The PDK used here is IHP SG13G2 with a modified .lib file: the timing, capacitance and power values were changed, while the .lef, .gds and wire RC files are unchanged. All results below are for the modified .lib, and differ from what the original PDK gives.

===== src/rtl/mips_loader_pkg.sv =====
// Shared types and default sizing for the MIPS instruction-memory program loader.
package mips_loader_pkg;

  typedef enum logic [2:0] {
    ST_LOAD,
    ST_DRAIN,
    ST_HOLD,
    ST_RUN,
    ST_ERROR
  } loader_state_e;

  localparam int DEFAULT_DEPTH       = 64;
  localparam int DEFAULT_HOLD_CYCLES = 4;
  localparam int WORD_BYTES          = 4;

endpackage


===== src/rtl/program_loader.sv =====
// Streams a program from a host into instruction memory and holds the MIPS core
// in reset until the image is complete and a short settle period has elapsed.
module program_loader
  import mips_loader_pkg::*;
#(
  parameter int DEPTH       = DEFAULT_DEPTH,
  parameter int HOLD_CYCLES = DEFAULT_HOLD_CYCLES
) (
  input  logic                     Clk,
  input  logic                     Reset,
  input  logic [31:0]              LoadData,
  input  logic                     LoadValid,
  input  logic                     LoadLast,
  output logic                     LoadReady,
  input  logic                     Reload,
  output logic                     ImemWrEn,
  output logic [31:0]              ImemWrAddr,
  output logic [31:0]              ImemWrData,
  output logic                     CpuReset,
  output logic                     Done,
  output logic                     Error,
  output logic [$clog2(DEPTH):0]   WordCount
);

  localparam int CW = $clog2(DEPTH) + 1;
  localparam int HW = (HOLD_CYCLES > 1) ? $clog2(HOLD_CYCLES) : 1;
  localparam logic [CW-1:0] DEPTH_C    = CW'(DEPTH);
  localparam logic [CW-1:0] LAST_IDX   = CW'(DEPTH - 1);
  localparam logic [HW-1:0] HOLD_START = HW'(HOLD_CYCLES - 1);

  loader_state_e state_q, state_d;
  logic [CW-1:0] count_q, count_d;
  logic [HW-1:0] hold_q, hold_d;
  logic          wr_en_q, wr_en_d;
  logic [31:0]   wr_addr_q, wr_addr_d;
  logic [31:0]   wr_data_q, wr_data_d;
  logic          ready_q, ready_d;
  logic          cpu_reset_q, cpu_reset_d;
  logic          done_q, done_d;
  logic          error_q, error_d;
  logic          accept;

  assign accept = LoadValid && ready_q;

  // NOTE: every _d gets a default before the case so no path leaves it unassigned (no latches).
  always_comb begin
    state_d   = state_q;
    count_d   = count_q;
    hold_d    = hold_q;
    wr_en_d   = 1'b0;
    wr_addr_d = wr_addr_q;
    wr_data_d = wr_data_q;

    unique case (state_q)
      ST_LOAD: begin
        if (accept) begin
          wr_en_d   = 1'b1;
          wr_data_d = LoadData;
          wr_addr_d = 32'(count_q) * WORD_BYTES;
          if (count_q != DEPTH_C) count_d = count_q + 1'b1;
          if (LoadLast)                 state_d = ST_DRAIN;
          else if (count_q == LAST_IDX) state_d = ST_ERROR;
        end
      end
      ST_DRAIN: begin
        state_d = ST_HOLD;
        hold_d  = HOLD_START;
      end
      ST_HOLD: begin
        if (hold_q == '0) state_d = ST_RUN;
        else              hold_d  = hold_q - 1'b1;
      end
      ST_RUN, ST_ERROR: begin
        if (Reload) begin
          state_d = ST_LOAD;
          count_d = '0;
        end
      end
      default: state_d = ST_LOAD;
    endcase

    // Status flags are decoded from the next state so they change on the same edge as the state.
    ready_d     = (state_d == ST_LOAD);
    cpu_reset_d = (state_d != ST_RUN);
    done_d      = (state_d == ST_RUN);
    error_d     = (state_d == ST_ERROR);
  end

  // NOTE: sequential state uses non-blocking assignments so all flops update together at the edge.
  always_ff @(posedge Clk) begin
    if (!Reset) begin
      // NOTE: the write register is reset too, so a write captured on the reset edge is dropped.
      state_q     <= ST_LOAD;
      count_q     <= '0;
      hold_q      <= '0;
      wr_en_q     <= 1'b0;
      wr_addr_q   <= '0;
      wr_data_q   <= '0;
      ready_q     <= 1'b1;
      cpu_reset_q <= 1'b1;
      done_q      <= 1'b0;
      error_q     <= 1'b0;
    end else begin
      state_q     <= state_d;
      count_q     <= count_d;
      hold_q      <= hold_d;
      wr_en_q     <= wr_en_d;
      wr_addr_q   <= wr_addr_d;
      wr_data_q   <= wr_data_d;
      ready_q     <= ready_d;
      cpu_reset_q <= cpu_reset_d;
      done_q      <= done_d;
      error_q     <= error_d;
    end
  end

  assign LoadReady  = ready_q;
  assign ImemWrEn   = wr_en_q;
  assign ImemWrAddr = wr_addr_q;
  assign ImemWrData = wr_data_q;
  assign CpuReset   = cpu_reset_q;
  assign Done       = done_q;
  assign Error      = error_q;
  assign WordCount  = count_q;

endmodule

===== config.mk =====
export PLATFORM = ihp-sg13g2
export DESIGN_NAME = program_loader
export DESIGN_NICKNAME = d
export VERILOG_FILES = /design/src/rtl/mips_loader_pkg.sv /design/src/rtl/program_loader.sv
export SDC_FILE = /design/constraint.sdc
export NUM_CORES = 1
export LEC_CHECK = 0
export BUFFER_PORTS_ARGS = -buffer_cell sg13g2_buf_2
export CELL_PAD_IN_SITES_DETAIL_PLACEMENT = 1
export CELL_PAD_IN_SITES_GLOBAL_PLACEMENT = 2
export CORE_MARGIN = 35
export CORE_UTILIZATION = 30
export CTS_CLUSTER_SIZE = 7
export DETAILED_ROUTE_END_ITERATION = 8
export LIB_FILES = /design/modified/sg13g2_stdcell_typ_1p20V_25C.lib
export PLACE_DENSITY_LB_ADDON = 0.1
export SYNTH_ARGS = -nofsm -noshare
export SYNTH_HDL_FRONTEND = slang
export SYNTH_SLANG_ARGS = --single-unit

===== constraint.sdc =====
create_clock -name Clk -period 0.8 [get_ports Clk]
set_input_delay 0.04 -clock Clk [delete_from_list [all_inputs] [get_ports Clk]]
set_output_delay 0.04 -clock Clk [all_outputs]
set_load 0.01 [all_outputs]

===== ihp-sg13g2_excerpts/config.mk =====
# From ihp-sg13g2/config.mk (excerpt)
# A value set with ?= is a default, which the design's own settings replace.
export DONT_USE_CELLS += \
sg13g2_lgcp_1 \
sg13g2_sighold \
sg13g2_slgcp_1 \
sg13g2_dfrbp_2
export MIN_ROUTING_LAYER    ?= Metal2
export MAX_ROUTING_LAYER    ?= Metal5

===== ihp-sg13g2_excerpts/tech.lef =====
# From ihp-sg13g2/lef/sg13g2_tech.lef (excerpt)
LAYER Metal1
  TYPE ROUTING ;
  DIRECTION HORIZONTAL ;
  PITCH 0.42 ;
  WIDTH 0.16 ;
END Metal1
LAYER Metal2
  TYPE ROUTING ;
  DIRECTION VERTICAL ;
  PITCH 0.48 ;
  WIDTH 0.20 ;
END Metal2
LAYER Metal3
  TYPE ROUTING ;
  DIRECTION HORIZONTAL ;
  PITCH 0.42 ;
  WIDTH 0.20 ;
END Metal3
LAYER Metal4
  TYPE ROUTING ;
  DIRECTION VERTICAL ;
  PITCH 0.48 ;
  WIDTH 0.20 ;
END Metal4
LAYER Metal5
  TYPE ROUTING ;
  DIRECTION HORIZONTAL ;
  PITCH 0.42 ;
  WIDTH 0.20 ;
END Metal5
# From ihp-sg13g2/lef/sg13g2_stdcell.lef (excerpt)
SITE CoreSite
  CLASS CORE ;
  SIZE 0.48 BY 3.78 ;
END CoreSite

===== ihp-sg13g2_excerpts/setRC.tcl =====
# From ihp-sg13g2/setRC.tcl (excerpt)
# kohm/um and pF/um, for estimates until the routed wires are extracted.
set_layer_rc -layer Metal2 -resistance 2.53519E-03 -capacitance 1.69121E-04
set_layer_rc -layer Metal3 -resistance 1.54329E-03 -capacitance 1.82832E-04
set_layer_rc -layer Metal4 -resistance 6.31424E-04 -capacitance 1.66454E-04
set_layer_rc -layer Metal5 -resistance 6.84051E-04 -capacitance 8.57431E-05
set_wire_rc -signal -resistance 2.07259E-03 -capacitance 1.73072E-04
set_wire_rc -clock -resistance 2.48603E-03 -capacitance 1.44812E-04

===== ihp-sg13g2_excerpts/modified/cells.lib =====
/* modified .lib: these are not the original PDK's values */
/* Excerpt of the modified library that the flow read. Cells: for some kinds of gate, the type with
   the most instances after synthesis of the first run. It also covers part of the worst setup path
   after synthesis of the first run. Delay tables are given for some arcs of that path, cut to the
   rows and columns near its slews and loads. Where several tables fit an arc's edges, the slowest
   sets its delay; tables that set no delay on this path are left out. Further tables are examples,
   with their first few index points only. Everything else is left out. */
/* /design/modified/sg13g2_stdcell_typ_1p20V_25C.lib (modified) */
library (sg13g2_stdcell_typ_1p20V_25C) {
  delay_model : table_lookup;
  capacitive_load_unit (1,pf);
  leakage_power_unit : "1pW";
  time_unit : "1ns";
  voltage_unit : "1V";
  nom_voltage : 1.2;
  power_lut_template (POWER_7x7ds1) {
    variable_1 : input_transition_time;
    variable_2 : total_output_net_capacitance;
  }
  lu_table_template (TIMING_DELAY_7x7ds1) {
    variable_1 : input_net_transition;
    variable_2 : total_output_net_capacitance;
  }
  power_lut_template (passive_POWER_7x1ds1) {
    variable_1 : input_transition_time;
  }
  cell (sg13g2_a21oi_1) {
    area : 9.072;
    cell_leakage_power : 115.622;
    pin (Y) {
      direction : "output";
      function : "!((A1*A2)+B1)";
      timing () {
        related_pin : "A1";
        timing_sense : negative_unate;
        timing_type : combinational;
        cell_rise (TIMING_DELAY_7x7ds1) {
          index_1 ("0.0186, 0.0966");
          index_2 ("0.001, 0.0234, 0.039");
          values ( \
            "0.0314298, 0.119731, 0.180053", \
            "0.048674, 0.141479, 0.202085" \
          );
        }
      }
      internal_power () {
        related_pin : "B1";
        rise_power (POWER_7x7ds1) {
          index_1 ("0.0186, 0.0966, 0.174");
          index_2 ("0.001, 0.0234, 0.039");
          values ( \
            "0.0019843, 0.00238021, 0.00234369", \
            "0.00193171, 0.00216001, 0.00220251", \
            "0.00206797, 0.00209228, 0.00214493" \
          );
        }
      }
    }
    pin (A1) {
      direction : "input";
      capacitance : 0.00268239;
    }
    pin (A2) {
      direction : "input";
      capacitance : 0.00271405;
    }
    pin (B1) {
      direction : "input";
      capacitance : 0.00256168;
    }
  }
  cell (sg13g2_and2_1) {
    area : 9.072;
    cell_leakage_power : 83.9421;
    pin (X) {
      direction : "output";
      function : "(A*B)";
      timing () {
        related_pin : "A";
        timing_sense : positive_unate;
        timing_type : combinational;
        cell_rise (TIMING_DELAY_7x7ds1) {
          index_1 ("0.0186, 0.0966, 0.174");
          index_2 ("0.001, 0.0234, 0.039");
          values ( \
            "0.0397785, 0.0810492, 0.107271", \
            "0.0590923, 0.100947, 0.127123", \
            "0.0717666, 0.114117, 0.140429" \
          );
        }
      }
    }
    pin (A) {
      direction : "input";
      capacitance : 0.00244086;
    }
    pin (B) {
      direction : "input";
      capacitance : 0.00243468;
    }
  }
  cell (sg13g2_buf_1) {
    area : 7.2576;
    cell_leakage_power : 70.6029;
    pin (X) {
      direction : "output";
      function : "A";
      timing () {
        related_pin : "A";
        timing_sense : positive_unate;
        timing_type : combinational;
        cell_fall (TIMING_DELAY_7x7ds1) {
          index_1 ("0.0186, 0.0966, 0.174");
          index_2 ("0.001, 0.0234, 0.039");
          values ( \
            "0.0268761, 0.0550244, 0.0728147", \
            "0.0435955, 0.0724894, 0.0903134", \
            "0.0537647, 0.0833666, 0.101246" \
          );
        }
      }
    }
    pin (A) {
      direction : "input";
      capacitance : 0.00176544;
    }
  }
  cell (sg13g2_dfrbpq_1) {
    area : 48.9888;
    cell_leakage_power : 423.728;
    pin (Q) {
      direction : "output";
      function : "IQ";
      timing () {
        related_pin : "CLK";
        timing_sense : non_unate;
        timing_type : rising_edge;
        cell_fall (TIMING_DELAY_7x7ds1) {
          index_1 ("0.0186, 0.0966, 0.174");
          index_2 ("0.001, 0.0234, 0.039");
          values ( \
            "0.0910282, 0.12338, 0.143801", \
            "0.113217, 0.145643, 0.166146", \
            "0.128134, 0.160543, 0.181023" \
          );
        }
      }
    }
    pin (CLK) {
      direction : "input";
      capacitance : 0.00249271;
      internal_power () {
        rise_power (passive_POWER_7x1ds1) {
          index_1 ("0.0186, 0.0966");
          values ( \
            "0.00961072, 0.00927463" \
          );
        }
      }
    }
    pin (D) {
      direction : "input";
      capacitance : 0.00127766;
    }
    pin (RESET_B) {
      direction : "input";
      capacitance : 0.00457799;
    }
    ff (IQ,IQN) {
      clear : "RESET_B'";
      clocked_on : "CLK";
      next_state : "D";
    }
  }
  cell (sg13g2_inv_1) {
    area : 5.4432;
    cell_leakage_power : 65.5233;
    pin (Y) {
      direction : "output";
      function : "!(A)";
      timing () {
        related_pin : "A";
        timing_sense : negative_unate;
        timing_type : combinational;
        cell_rise (TIMING_DELAY_7x7ds1) {
          index_1 ("0.0186, 0.0966");
          index_2 ("0.001, 0.0234, 0.039");
          values ( \
            "0.0102824, 0.0424484, 0.0640685", \
            "0.0199167, 0.0636895, 0.086171" \
          );
        }
      }
    }
    pin (A) {
      direction : "input";
      capacitance : 0.00266673;
    }
  }
  cell (sg13g2_mux2_1) {
    area : 18.144;
    cell_leakage_power : 206.925;
    pin (X) {
      direction : "output";
      function : "(!S*A0)+(S*A1)";
      timing () {
        related_pin : "S";
        timing_sense : positive_unate;
        timing_type : combinational;
        when : "(!A0 * A1)";
        cell_fall (TIMING_DELAY_7x7ds1) {
          index_1 ("0.0186, 0.0966");
          index_2 ("0.001, 0.0234");
          values ( \
            "0.0930787, 0.149729", \
            "0.119299, 0.176145" \
          );
        }
      }
    }
    pin (A0) {
      direction : "input";
      capacitance : 0.00291958;
    }
    pin (A1) {
      direction : "input";
      capacitance : 0.00302884;
    }
    pin (S) {
      direction : "input";
      capacitance : 0.00530283;
    }
  }
  cell (sg13g2_nand2_1) {
    area : 7.2576;
    cell_leakage_power : 60.9342;
    pin (Y) {
      direction : "output";
      function : "!(A*B)";
      internal_power () {
        related_pin : "B";
        rise_power (POWER_7x7ds1) {
          index_1 ("0.0186, 0.0966");
          index_2 ("0.001, 0.0234");
          values ( \
            "0.00187979, 0.00202197", \
            "0.00173278, 0.00189078" \
          );
        }
      }
    }
    pin (A) {
      direction : "input";
      capacitance : 0.00219331;
    }
    pin (B) {
      direction : "input";
      capacitance : 0.00226337;
    }
  }
  cell (sg13g2_nand3b_1) {
    area : 12.7008;
    pin (Y) {
      direction : "output";
      function : "!(!A_N*B*C)";
      timing () {
        related_pin : "A_N";
        timing_sense : positive_unate;
        timing_type : combinational;
        cell_fall (TIMING_DELAY_7x7ds1) {
          index_1 ("0.0186, 0.0966");
          index_2 ("0.001, 0.0234, 0.039");
          values ( \
            "0.0677718, 0.190511, 0.273566", \
            "0.095861, 0.218617, 0.30191" \
          );
        }
      }
    }
    pin (A_N) {
      direction : "input";
      capacitance : 0.00168915;
    }
    pin (B) {
      direction : "input";
      capacitance : 0.00225955;
    }
    pin (C) {
      direction : "input";
      capacitance : 0.00227228;
    }
  }
  cell (sg13g2_nor2_1) {
    area : 7.2576;
    cell_leakage_power : 97.0205;
    pin (Y) {
      direction : "output";
      function : "!(A+B)";
      timing () {
        related_pin : "B";
        timing_sense : negative_unate;
        timing_type : combinational;
        cell_rise (TIMING_DELAY_7x7ds1) {
          index_1 ("0.0186, 0.0966");
          index_2 ("0.001, 0.0234, 0.039");
          values ( \
            "0.025165, 0.119198, 0.183164", \
            "0.041406, 0.144263, 0.208301" \
          );
        }
      }
    }
    pin (A) {
      direction : "input";
      capacitance : 0.00316231;
    }
    pin (B) {
      direction : "input";
      capacitance : 0.00303582;
    }
  }
  cell (sg13g2_nor3_2) {
    area : 16.3296;
    pin (Y) {
      direction : "output";
      function : "!(A+B+C)";
      timing () {
        related_pin : "C";
        timing_sense : negative_unate;
        timing_type : combinational;
        cell_rise (TIMING_DELAY_7x7ds1) {
          index_1 ("0.0186, 0.0966");
          index_2 ("0.001, 0.0468");
          values ( \
            "0.0328715, 0.180003", \
            "0.0493645, 0.200816" \
          );
        }
      }
    }
    pin (A) {
      direction : "input";
      capacitance : 0.00599008;
    }
    pin (B) {
      direction : "input";
      capacitance : 0.00598187;
    }
    pin (C) {
      direction : "input";
      capacitance : 0.00579472;
    }
  }
  cell (sg13g2_o21ai_1) {
    area : 9.072;
    cell_leakage_power : 87.3816;
    pin (Y) {
      direction : "output";
      function : "!((A1+A2)*B1)";
      timing () {
        related_pin : "A1";
        timing_sense : negative_unate;
        timing_type : combinational;
        cell_rise (TIMING_DELAY_7x7ds1) {
          index_1 ("0.0186, 0.0966");
          index_2 ("0.001, 0.0234, 0.039");
          values ( \
            "0.0327523, 0.109577, 0.162182", \
            "0.0467207, 0.125456, 0.178199" \
          );
        }
      }
    }
    pin (A1) {
      direction : "input";
      capacitance : 0.00269724;
    }
    pin (A2) {
      direction : "input";
      capacitance : 0.00267248;
    }
    pin (B1) {
      direction : "input";
      capacitance : 0.0025677;
    }
  }
  cell (sg13g2_or4_1) {
    area : 14.5152;
    cell_leakage_power : 116.662;
    pin (X) {
      direction : "output";
      function : "(A+B+C+D)";
      timing () {
        related_pin : "A";
        timing_sense : positive_unate;
        timing_type : combinational;
        cell_rise (TIMING_DELAY_7x7ds1) {
          index_1 ("0.0186, 0.0966");
          index_2 ("0.001, 0.0234");
          values ( \
            "0.036477, 0.0740831", \
            "0.0597402, 0.0972637" \
          );
        }
      }
    }
    pin (A) {
      direction : "input";
      capacitance : 0.00227731;
    }
    pin (B) {
      direction : "input";
      capacitance : 0.00219749;
    }
    pin (C) {
      direction : "input";
      capacitance : 0.00216866;
    }
    pin (D) {
      direction : "input";
      capacitance : 0.00209642;
    }
  }
  cell (sg13g2_tiehi) {
    area : 7.2576;
    cell_leakage_power : 61.5501;
    pin (L_HI) {
      direction : "output";
      function : "1";
    }
  }
  cell (sg13g2_xor2_1) {
    area : 14.5152;
    cell_leakage_power : 160.791;
    pin (X) {
      direction : "output";
      function : "(A^B)";
      timing () {
        related_pin : "A";
        timing_sense : non_unate;
        timing_type : combinational;
        cell_rise (TIMING_DELAY_7x7ds1) {
          index_1 ("0.0186, 0.0966");
          index_2 ("0.001, 0.0234");
          values ( \
            "0.0352357, 0.1144", \
            "0.0524038, 0.13426" \
          );
        }
      }
    }
    pin (A) {
      direction : "input";
      capacitance : 0.0063198;
    }
    pin (B) {
      direction : "input";
      capacitance : 0.00564917;
    }
  }
}

The following results are with the modified .lib, not the original.
# == Word-level counts from Yosys, hierarchy flattened ==
# Index checks and enable logic that the tools add are counted.
# classes
addsub,2
eq_ne,13
mux,13
n_reduce_logical,11
# op_table
op,n
7-bit two-way mux,3
3-bit two-way mux,5
7-bit one-hot mux with 2 select lines,1
3-bit one-hot mux with 4 select lines,1
"3-bit by 2-bit equality test with 1-bit output, second input constant",3
"2-bit inequality test, second input constant",4
"7-bit by 1-bit adder with 7-bit output, second input constant",1
"7-bit by 6-bit equality test with 1-bit output, second input constant",1
"7-bit inequality test, second input constant",1
"3-bit equality test, second input constant",2
3-bit zero test,2
2-bit AND reduction,3
2-bit one-hot mux with 2 select lines,1
4-bit AND reduction,1
2-bit nonzero test,2
"3-bit by 1-bit equality test with 1-bit output, second input constant",1
"3-bit by 2-bit inequality test with 1-bit output, second input constant",1
2-bit zero test,1
2-bit two-way mux,1
2-bit OR reduction,1
"2-bit by 1-bit subtractor with 2-bit output, second input constant",1
1-bit logical AND,1
1-bit two-way mux,1
# totals
reg_bits,56
inputBits,37
output_inout_bits,76
word_cells,49

# == Logic depth before layout (Yosys ltp) ==
# Gate-level depths: netlist of the first run.
# depth
word_depth,6
depth_mapped,7
mapped_depth_nobuf,5

# == Worst setup path before layout of the first run ==
# Ideal clock, no wire load.
# synth_timing
kind,reg-to-reg
startpoint,reg state_q[2]
endpoint,"reg count_q[3], in the netlist WordCount[3]"
setup_time_ps,69
t_arrival_ps,639
required_time_ps,731
setup_slack_ps,92
path_stages_with_launch,7
path_buffers,1
period_less_slack_ps,708
cell_sequence,dfrbpq_1 -> buf_1 -> nand3b_1 -> nor3_2 -> nand4_1 -> mux2_1 -> nor2_1
# synth_via
elab_chain_cells,4
elab_cells_between_ends,10
classes_between,eq/ne: 5; mux: 1; reduce/logical: 4
# synth_lines
item,line_no,source
start: declaration,program_loader.sv:31,"loader_state_e state_q, state_d;"
start signal: assignment,program_loader.sv:104,state_q <= state_d;
3-bit by 2-bit equality test with 1-bit output or 3-bit equality test (tied branches),program_loader.sv:54,unique case (state_q)
2-bit OR reduction,program_loader.sv:54,
2-bit inequality test (no source line) or 2-bit nonzero test (tied branches),n/a,
4-bit AND reduction (no source line),n/a,
end signal: assignment,program_loader.sv:105,count_q <= count_d;
end: declaration,program_loader.sv:32,"logic [CW-1:0] count_q, count_d;"
# Parallel ways exist; a longest one is shown, timed or not.
# A chain may end at the register's enable or synchronous reset.

# == Worst setup path in the final report of the first run ==
# Ends and elaborated chain as after synthesis.

# == Use of the excerpt's cells after synthesis of the first run ==
# synth_cells_by_type
lib_cell,n,total_area_um2
nand2_1,82,595.1
dfrbpq_1,55,2694.4
a21oi_1,48,435.5
buf_1,42,304.8
nor2_1,12,87.1
inv_1,8,43.5
o21ai_1,5,45.4
and2_1,3,27.2
mux2_1,1,18.1
nor3_2,1,16.3
or4_1,1,14.5
xor2_1,1,14.5
nand3b_1,1,12.7
tiehi,1,7.3
types not in the excerpt (11),37,368.1
all cells,298,4684.6

# == Worst setup path after synthesis of the first run, arc by arc ==
# Ideal clock, no wire load.
# synth_launch
kind,reg-to-reg
launch_clk_at_ns,0.0000
# synth_path_arcs
lib_cell,arc,edges,input_slew_ns,load_cap_pF,cell_delay_ns
dfrbpq_1,CLK to Q,rise to fall,0.0000,0.0117,0.1012
buf_1,A to X,fall to fall,0.0267,0.0224,0.0556
nand3b_1,A_N to Y,fall to fall,0.0393,0.0096,0.1226
nor3_2,C to Y,fall to rise,0.0945,0.0119,0.0849
nand4_1,D to Y,rise to fall,0.0848,0.0052,0.1239
mux2_1,S to X,fall to fall,0.0897,0.0030,0.1219
nor2_1,B to Y,fall to rise,0.0306,0.0013,0.0288
# synth_capture
t_arrival_ns,0.6390
required_time_ns,0.7312
setup_slack_ns,0.0922

The following results are with the modified .lib, not the original.
==> impl_results.md, run 1 <==
- Run status: completed
- Clock sinks: 55
- Max-fanout violation count: 0
- Number of max-cap violations: 0
- Synth area leaders: dfrbpq_1 (58%), nand2_1 (13%), a21oi_1 (9.3%)
- Startpoint types: flop
- First-pass DRT Iterations: 4
- RD Place Congestion: 0.541
- Reg-to-reg startpoint: state_q[2]
- Clock Tree Buf Depth: 2
- Crit path kind: reg2reg
- Gate Count Post-Synth: 298
- Via/cell ratio: 4.92
- # Taps: 0
- FF-to-FF path depth: 5
- Worst path slowest cell: nand3b_1
- Leak: 559 nW
- Die area: 38000 sq um
- R2r setup slk: 0.11 ns
- Antenna Cells: 0
- Fraction of layout cells with a size suffix above 1: 21.1%
- Iter 0 DRT Violations: 73
- Launch point of the worst hold path: LoadData[13]
- CTS H-tree lvls: 3
- Crit path capture type: flop
- Slew @ Worst Pin: 0.146 ns
- Peak supply drop: 31.4 mV
- Number of synthesized register bits: 55
- CTS tree: done
- HP Class: in2reg
- DRT antenna net count: 0
- CP Cell Sequence: nand3b_1 > nor3_2 > nand4_1 > mux2_1 > nor2_1
- Placed wire-length estimate: 11200 um
- Die width: 195 um
- Nets: 497
- Synth cell types: 25
- CTS Buf Count: 9
- Synth-to-Final Area Change: 29.7%
- Critical Path Fanout Max: 4
- Hold WS: 0.0350 ns
- Drt drc: 0
- DR WL/cell: 29.1 um
- Final Max Tran Viols: 0
- Hold depth: 3
- WP data arrival: 0.72 ns
- Root Driver: buf_4
- Num ports: 113
- Maximum clock rate: 1460 MHz
- Vias in the first global route: 2467
- WP buf/inv: 0
- Register area: 2690 sq um
- RSZ-0062 raised after global routing: no
- Initial Utilization: 31.0%
- Port-buffer cells: 87
- Fillers: 1114
- Clock skew: 0.00283 ns
- Largest net degree at the start of global routing: 9
- Max stage delay on crit path: 0.14 ns
- CP required: 0.84 ns
- Yosys top cell area share: 57.5%
- Setup TNS: 0 ns
- Initial antenna violation count: 0
- Slew headroom: 94.2%
- # Post-CTS Setup Buffers: 0
- First-pass GRT wire length: 19500 um
- Final WL: 13400 um
- Multi-input gate area: 1630 sq um
- Clock-pin slew on the worst setup and hold paths: 0.03 ns
- Ys Warns: 1
- Die H: 195 um
- Worst skew pair latency: 0.11 ns
- Overall Global Routing Usage: 4.68%
- Post-synthesis sequential area ratio: 57.5%
- Synth area leader: dfrbpq_1
- Final-report hold violation count: 0
- Pwr Density: 806 nW/um^2
- DR vias: 2260
- Fin crit share: 85.7%
- Core box area: 15100 sq um
- Resized cells post-CTS: 0
- Tmin final: 0.685 ns
- Syn_area_per_cell: 15.7 sq um
- Total gr overflow: 0
- Cell row count: 32
- Hold Buf Count CTS: 0
- R2R Path End: WordCount[3]
- Hold EP: ImemWrData[13]
- Delay-heaviest family, CP: simple AND/OR/NAND/NOR gates
- Final setup fails: 0
- Post-Syn Area: 4680 sq um
-- synthesized netlist by cell type, drive strengths merged --
cell,instances
nand2,82
dfrbpq,55
a21oi,48
buf,42
nor2,12
nor3,10
inv,8
a22oi,6
nor2b,5
o21ai,5
nand2b,4
and2,3
nand3,3
nand4,3
and3,2
nor4,2
a21o,1
mux2,1
nand3b,1
or3,1
or4,1
tiehi,1
tielo,1
xor2,1
-- registers in the layout (all words and copies together), names as in the netlist --
signal,cells
hold_q,2
CpuReset,1
ImemWrEn,1
LoadReady,1
WordCount,7
ImemWrAddr,7
Done,1
state_q,3
ImemWrData,32
-- per-layer routing --
metal   up-vias  wire length [um]  GRT usage [%]
Metal2     1007              7310           11.5
Metal1     1247                 -              -
Metal5        -                 0              0
Metal4        0                28              0
Metal3        6              6040           7.61
-- cell usage in the layout, fill, tap and decap left out, types with 3 or more instances in the layout --
master,instances
a21oi_1,48
a22oi_1,6
and2_1,3
buf_1,28
buf_2,87
buf_4,9
dfrbpq_1,55
inv_1,9
nand2_1,82
nand2b_1,4
nand3_1,3
nand4_1,3
nor2_1,12
nor2b_1,5
nor3_1,9
o21ai_1,5
tiehi,55
tielo,25
-- area by class of cell --
cell class,instances,area share (%)
Clock buffer,9,2.15
Sequential cell,55,44.4
Tie cell,80,9.56
Clock inverter,1,0.0896
Timing Repair Buffer,115,16.3
Multi-Input combinational cell,191,26.8
Inverter,8,0.717
-- logic make-up after synthesis --
kind of cell	Yosys count	synth area share, %
simple gates	129	22.1
compound gates	60	11.9
flops	55	57.5
buf+inv	50	7.44
other cells	2	0.310
xor+xnor	1	0.310
mux	1	0.387
-- stage by stage --
stage | util, % | cell area, sq um | instances | setup slack (ns) | total power, mW
finish | 40.2 | 6070 | 459 | 0.115 | 4.89
global route | 40.2 | 6070 | 459 | 0.0366 | 5.17
CTS | 40.2 | 6070 | 459 | 0.0839 | 4.96
detailed placement | 39.3 | 5940 | 449 | 0.0993 | 4.14
global placement | 39.3 | 5940 | 449 | 0.133 | 4.13
floorplan | - | 5250 | 376 | 0.0922 | 3.87
-- power breakdown --
| part | internal, mW | switching [mW] |
|---|---|---|
| logic | 0.179 | 0.423 |
| registers | 3.45 | 0.0582 |
| clock network | 0.224 | 0.564 |
-- worst max-delay path by stage --
stage | to | start | slack [ns] | cells past startpoint
after floorplan | WordCount[3] | state_q[2] | 0.09 | 6
after global placement | LoadReady | WordCount[1] | 0.13 | 5
after detailed placement | ImemWrAddr[3] | state_q[2] | 0.1 | 6
after CTS | ImemWrAddr[3] | state_q[2] | 0.08 | 6
after global routing | ImemWrAddr[3] | state_q[2] | 0.04 | 6
final | WordCount[3] | state_q[2] | 0.11 | 5
-- worst register-to-register path, stage delays in order, from the launching register on --
cell      delay (ns)
dfrbpq_1        0.10
nand3b_1        0.14
nor3_2          0.10
nand4_1         0.13
mux2_1          0.12
nor2_1          0.03
Power figures use the tool's default switching activity.
==> inputs of run 2 (changes only) <==
CORE_UTILIZATION = 31   (was 30)
CTS_BUF_LIST = sg13g2_buf_8   (was unset)
The following results are with the modified .lib, not the original.
==> run 2 against run 1 <==
First-iteration DRC count down 26%. Combinational power grew 3%. Sequential power about the same. Worst setup slack got worse by 0.0074 ns. Wire length is 2.2% lower. Clock skew about the same. Clock-buffer cell count did not move. Clock power increased by 34%. Cell count increased by 1.1%. Worst hold slack improved by 0.026 ns. Flip-flop and latch count did not move.
==> impl_results.md, run 2 (synthesis gave the netlist of run 1 again) <==
- FF-to-FF path depth: 8 (+3)
- Initial Utilization: 32.5% (+1.5 points)
- Peak supply drop: 7.23 mV (-77%)
- Core box area: 14400 sq um (-4.6%)
- Leak: 502 nW (-10%)
- Maximum clock rate: 1440 MHz (-1.1%)
- Clock sinks: 55 (unchanged)
- First-pass GRT wire length: 18500 um (-5.0%)
- Busiest grt layer: Metal2
- Startpoint types: flop
- Cell row count: 31 (-3.1%)
- CP required: 0.81 ns (-0.03 ns)
- Max stage delay on crit path: 0.10 ns (-0.04 ns)
- Final Max Tran Viols: 0 (unchanged)
- Drt drc: 0 (unchanged)
- Launch point of the worst hold path: LoadData[31]
- RSZ-0062 raised after global routing: no
- # Taps: 0 (unchanged)
- Overall Global Routing Usage: 4.66% (-0.020 points)
- DP Cell Count: 453 (+0.89%)
- Hold EP: ImemWrData[31]
- DRT antenna net count: 0 (unchanged)
- Crit path capture type: flop
- Hold WS: 0.0611 ns (+0.0260 ns)
- Most frequent cells in the layout: buf_2 (90), nand2_1 (82), dfrbpq_1 (55), tiehi (55), a21oi_1 (48)
- CTS H-tree lvls: 3 (unchanged)
- Port-buffer cells: 87 (unchanged)
- Synth-to-Final Area Change: 32.3%
- Die width: 193 um (-1.0%)
- Most common cell after layout, fill and taps aside: buf_2
- Delay-heaviest family, CP: buffers and inverters
- Final Worst Setup Slack: 0.107 ns (-0.00743 ns)
- Number of max-cap violations: 0 (unchanged)
- Sw frac: 21.2% (-0.13 points)
- Tmin final: 0.693 ns (+0.00743 ns)
- Final setup fails: 0 (unchanged)
- Final-report hold violation count: 0 (unchanged)
- R2r setup slk: 0.11 ns (about the same)
- Vias in the first global route: 2411 (-2.3%)
- Worst path slowest cell: dfrbpq_1
- Iter 0 DRT Violations: 54 (-26%)
- Setup TNS: 0 ns (unchanged)
- Clock Tree Buf Depth: 2 (unchanged)
- Num ports: 113 (unchanged)
- Fin crit share: 86.6% (+0.93 points)
- DR WL/cell: 28.2 um (-3.3%)
- DR vias: 2263 (+0.13%)
- WP data arrival: 0.70 ns (-0.02 ns)
- Die H: 193 um (-1.0%)
- Sw power: 1.10 mW (+5.3%)
- Clock network power share: 20.4% (+4.3 points)
- HP Class: in2reg
- Worst skew pair latency: 0.08 ns (-0.03 ns)
- Die area: 37200 sq um (-2.1%)
- Non-Filler Cell Area, Final: 6200 sq um (+2.0%)
- Placed wire-length estimate: 11100 um (-0.82%)
- Max-fanout violation count: 0 (unchanged)
- RD Place Congestion: 0.535 (-1.1%)
- WP buf/inv: 4 (+4)
- Pre-CTS setup slack: 0.0469 ns (-0.0524 ns)
- Initial antenna violation count: 0 (unchanged)
- Sequential cell fraction of total power: 67.6% (-4.0 points)
- Run status: completed
- Nets: 502 (+1.0%)
- Largest net degree at the start of global routing: 9 (unchanged)
- CP Cell Sequence: nand3b_1 > buf_2 > nor3_2 > buf_1 > buf_2 > buf_1 > nand2_1 > a21oi_1
- Total gr overflow: 0 (unchanged)
- R2R Path End: ImemWrData[21]
- Fraction of layout cells with a size suffix above 1: 21.6% (+0.42 points)
- Pwr Density: 837 nW/um^2 (+3.9%)
- DP Area: 5970 sq um (+0.52%)
- CTS tree: done
- Final WL: 13100 um (-2.2%)
- Hold depth: 3 (unchanged)
- Critical Path Fanout Max: 8 (+4)
- Max FFs per register: 32 (unchanged)
- Fillers: 1070 (-3.9%)
- Slew headroom: 93.5% (-0.69 points)
- Metal2 GRT Util: 11.4% (-0.16 points)
- First-pass DRT Iterations: 4 (unchanged)
- Via/cell ratio: 4.88 (-0.95%)
- GRT Metal3 Usage: 7.67% (+0.060 points)
- Crit path kind: reg2reg
- Metal4 track demand over resource: 0% (unchanged)
- Final core utilization: 43.0% (+2.8 points)
- Clock-pin slew on the worst setup and hold paths: 0.02 ns (about the same)
- Pwr Total: 5.19 mW (+6.0%)
- Root Driver: buf_8
- Internal power: 4.08 mW (+6.1%)
- Non-Filler Instances: 464 (+1.1%)
- CTS Buf Count: 9 (unchanged)
- Antenna Cells: 0 (unchanged)
- Clock skew: 0.00251 ns (-0.000320 ns)
- Logic pwr share: 11.9% (-0.4 points)
- Slew @ Worst Pin: 0.163 ns (+0.0174 ns)
- Reg-to-reg startpoint: state_q[2]
## run 2: changes by cell type in the layout (fill, tap and decap cells not counted), sizes merged
cell and delta:
buf +5
## run 2: power groups by stage
stage	combinational, mW	sequential, mW	clock [mW]
global placement	0.618	3.52	0
floorplan	0.316	3.55	0
CTS	0.631	3.51	1.13
detailed placement	0.628	3.52	0
finish	0.619	3.51	1.06
global route	0.728	3.52	1.22
## run 2: layer usage
layer	vias to the layer above	wire length [um]
Metal1	1257	-
Metal2	998	7090
Metal3	8	5960
Metal4	0	30
Metal5	-	0
## run 2: final cells by class
cell class / instances / area, sq um / area share, %
Sequential cell: 55 / 2690 / 43.5
Multi-Input combinational cell: 191 / 1630 / 26.3
Timing Repair Buffer: 120 / 1030 / 16.7
Tie cell: 80 / 581 / 9.37
Clock buffer: 9 / 212 / 3.43
Inverter: 8 / 43.5 / 0.703
Clock inverter: 1 / 5.44 / 0.0878
## run 2: how the worst max path moves through the flow
| stage | start | to | slack (ns) | cells past startpoint |
|---|---|---|---|---|
| 3_3_place_gp | state_q[2] | ImemWrData[22] | 0.07 | 7 |
| 4_1_cts | state_q[2] | ImemWrData[21] | 0.03 | 7 |
| 2_1_floorplan | state_q[2] | WordCount[3] | 0.09 | 6 |
| 5_1_grt | state_q[2] | ImemWrData[21] | 0.02 | 8 |
| 3_5_place_dp | state_q[2] | ImemWrData[22] | 0.05 | 7 |
| 6_report | state_q[2] | ImemWrData[21] | 0.11 | 8 |
## run 2: repair_timing
item,4_1_cts,5_1_grt
hold buffers,0,0
setup endpoints to repair,0,13
resized for setup,0,1
setup buffers,0,1
## run 2: worst reg2reg max path: stages (launching register included)
cell and delay [ns]:
dfrbpq_1 0.10, nand3b_1 0.08, buf_2 0.05, nor3_2 0.06
buf_1 0.08, buf_2 0.07, buf_1 0.07, nand2_1 0.07
a21oi_1 0.05
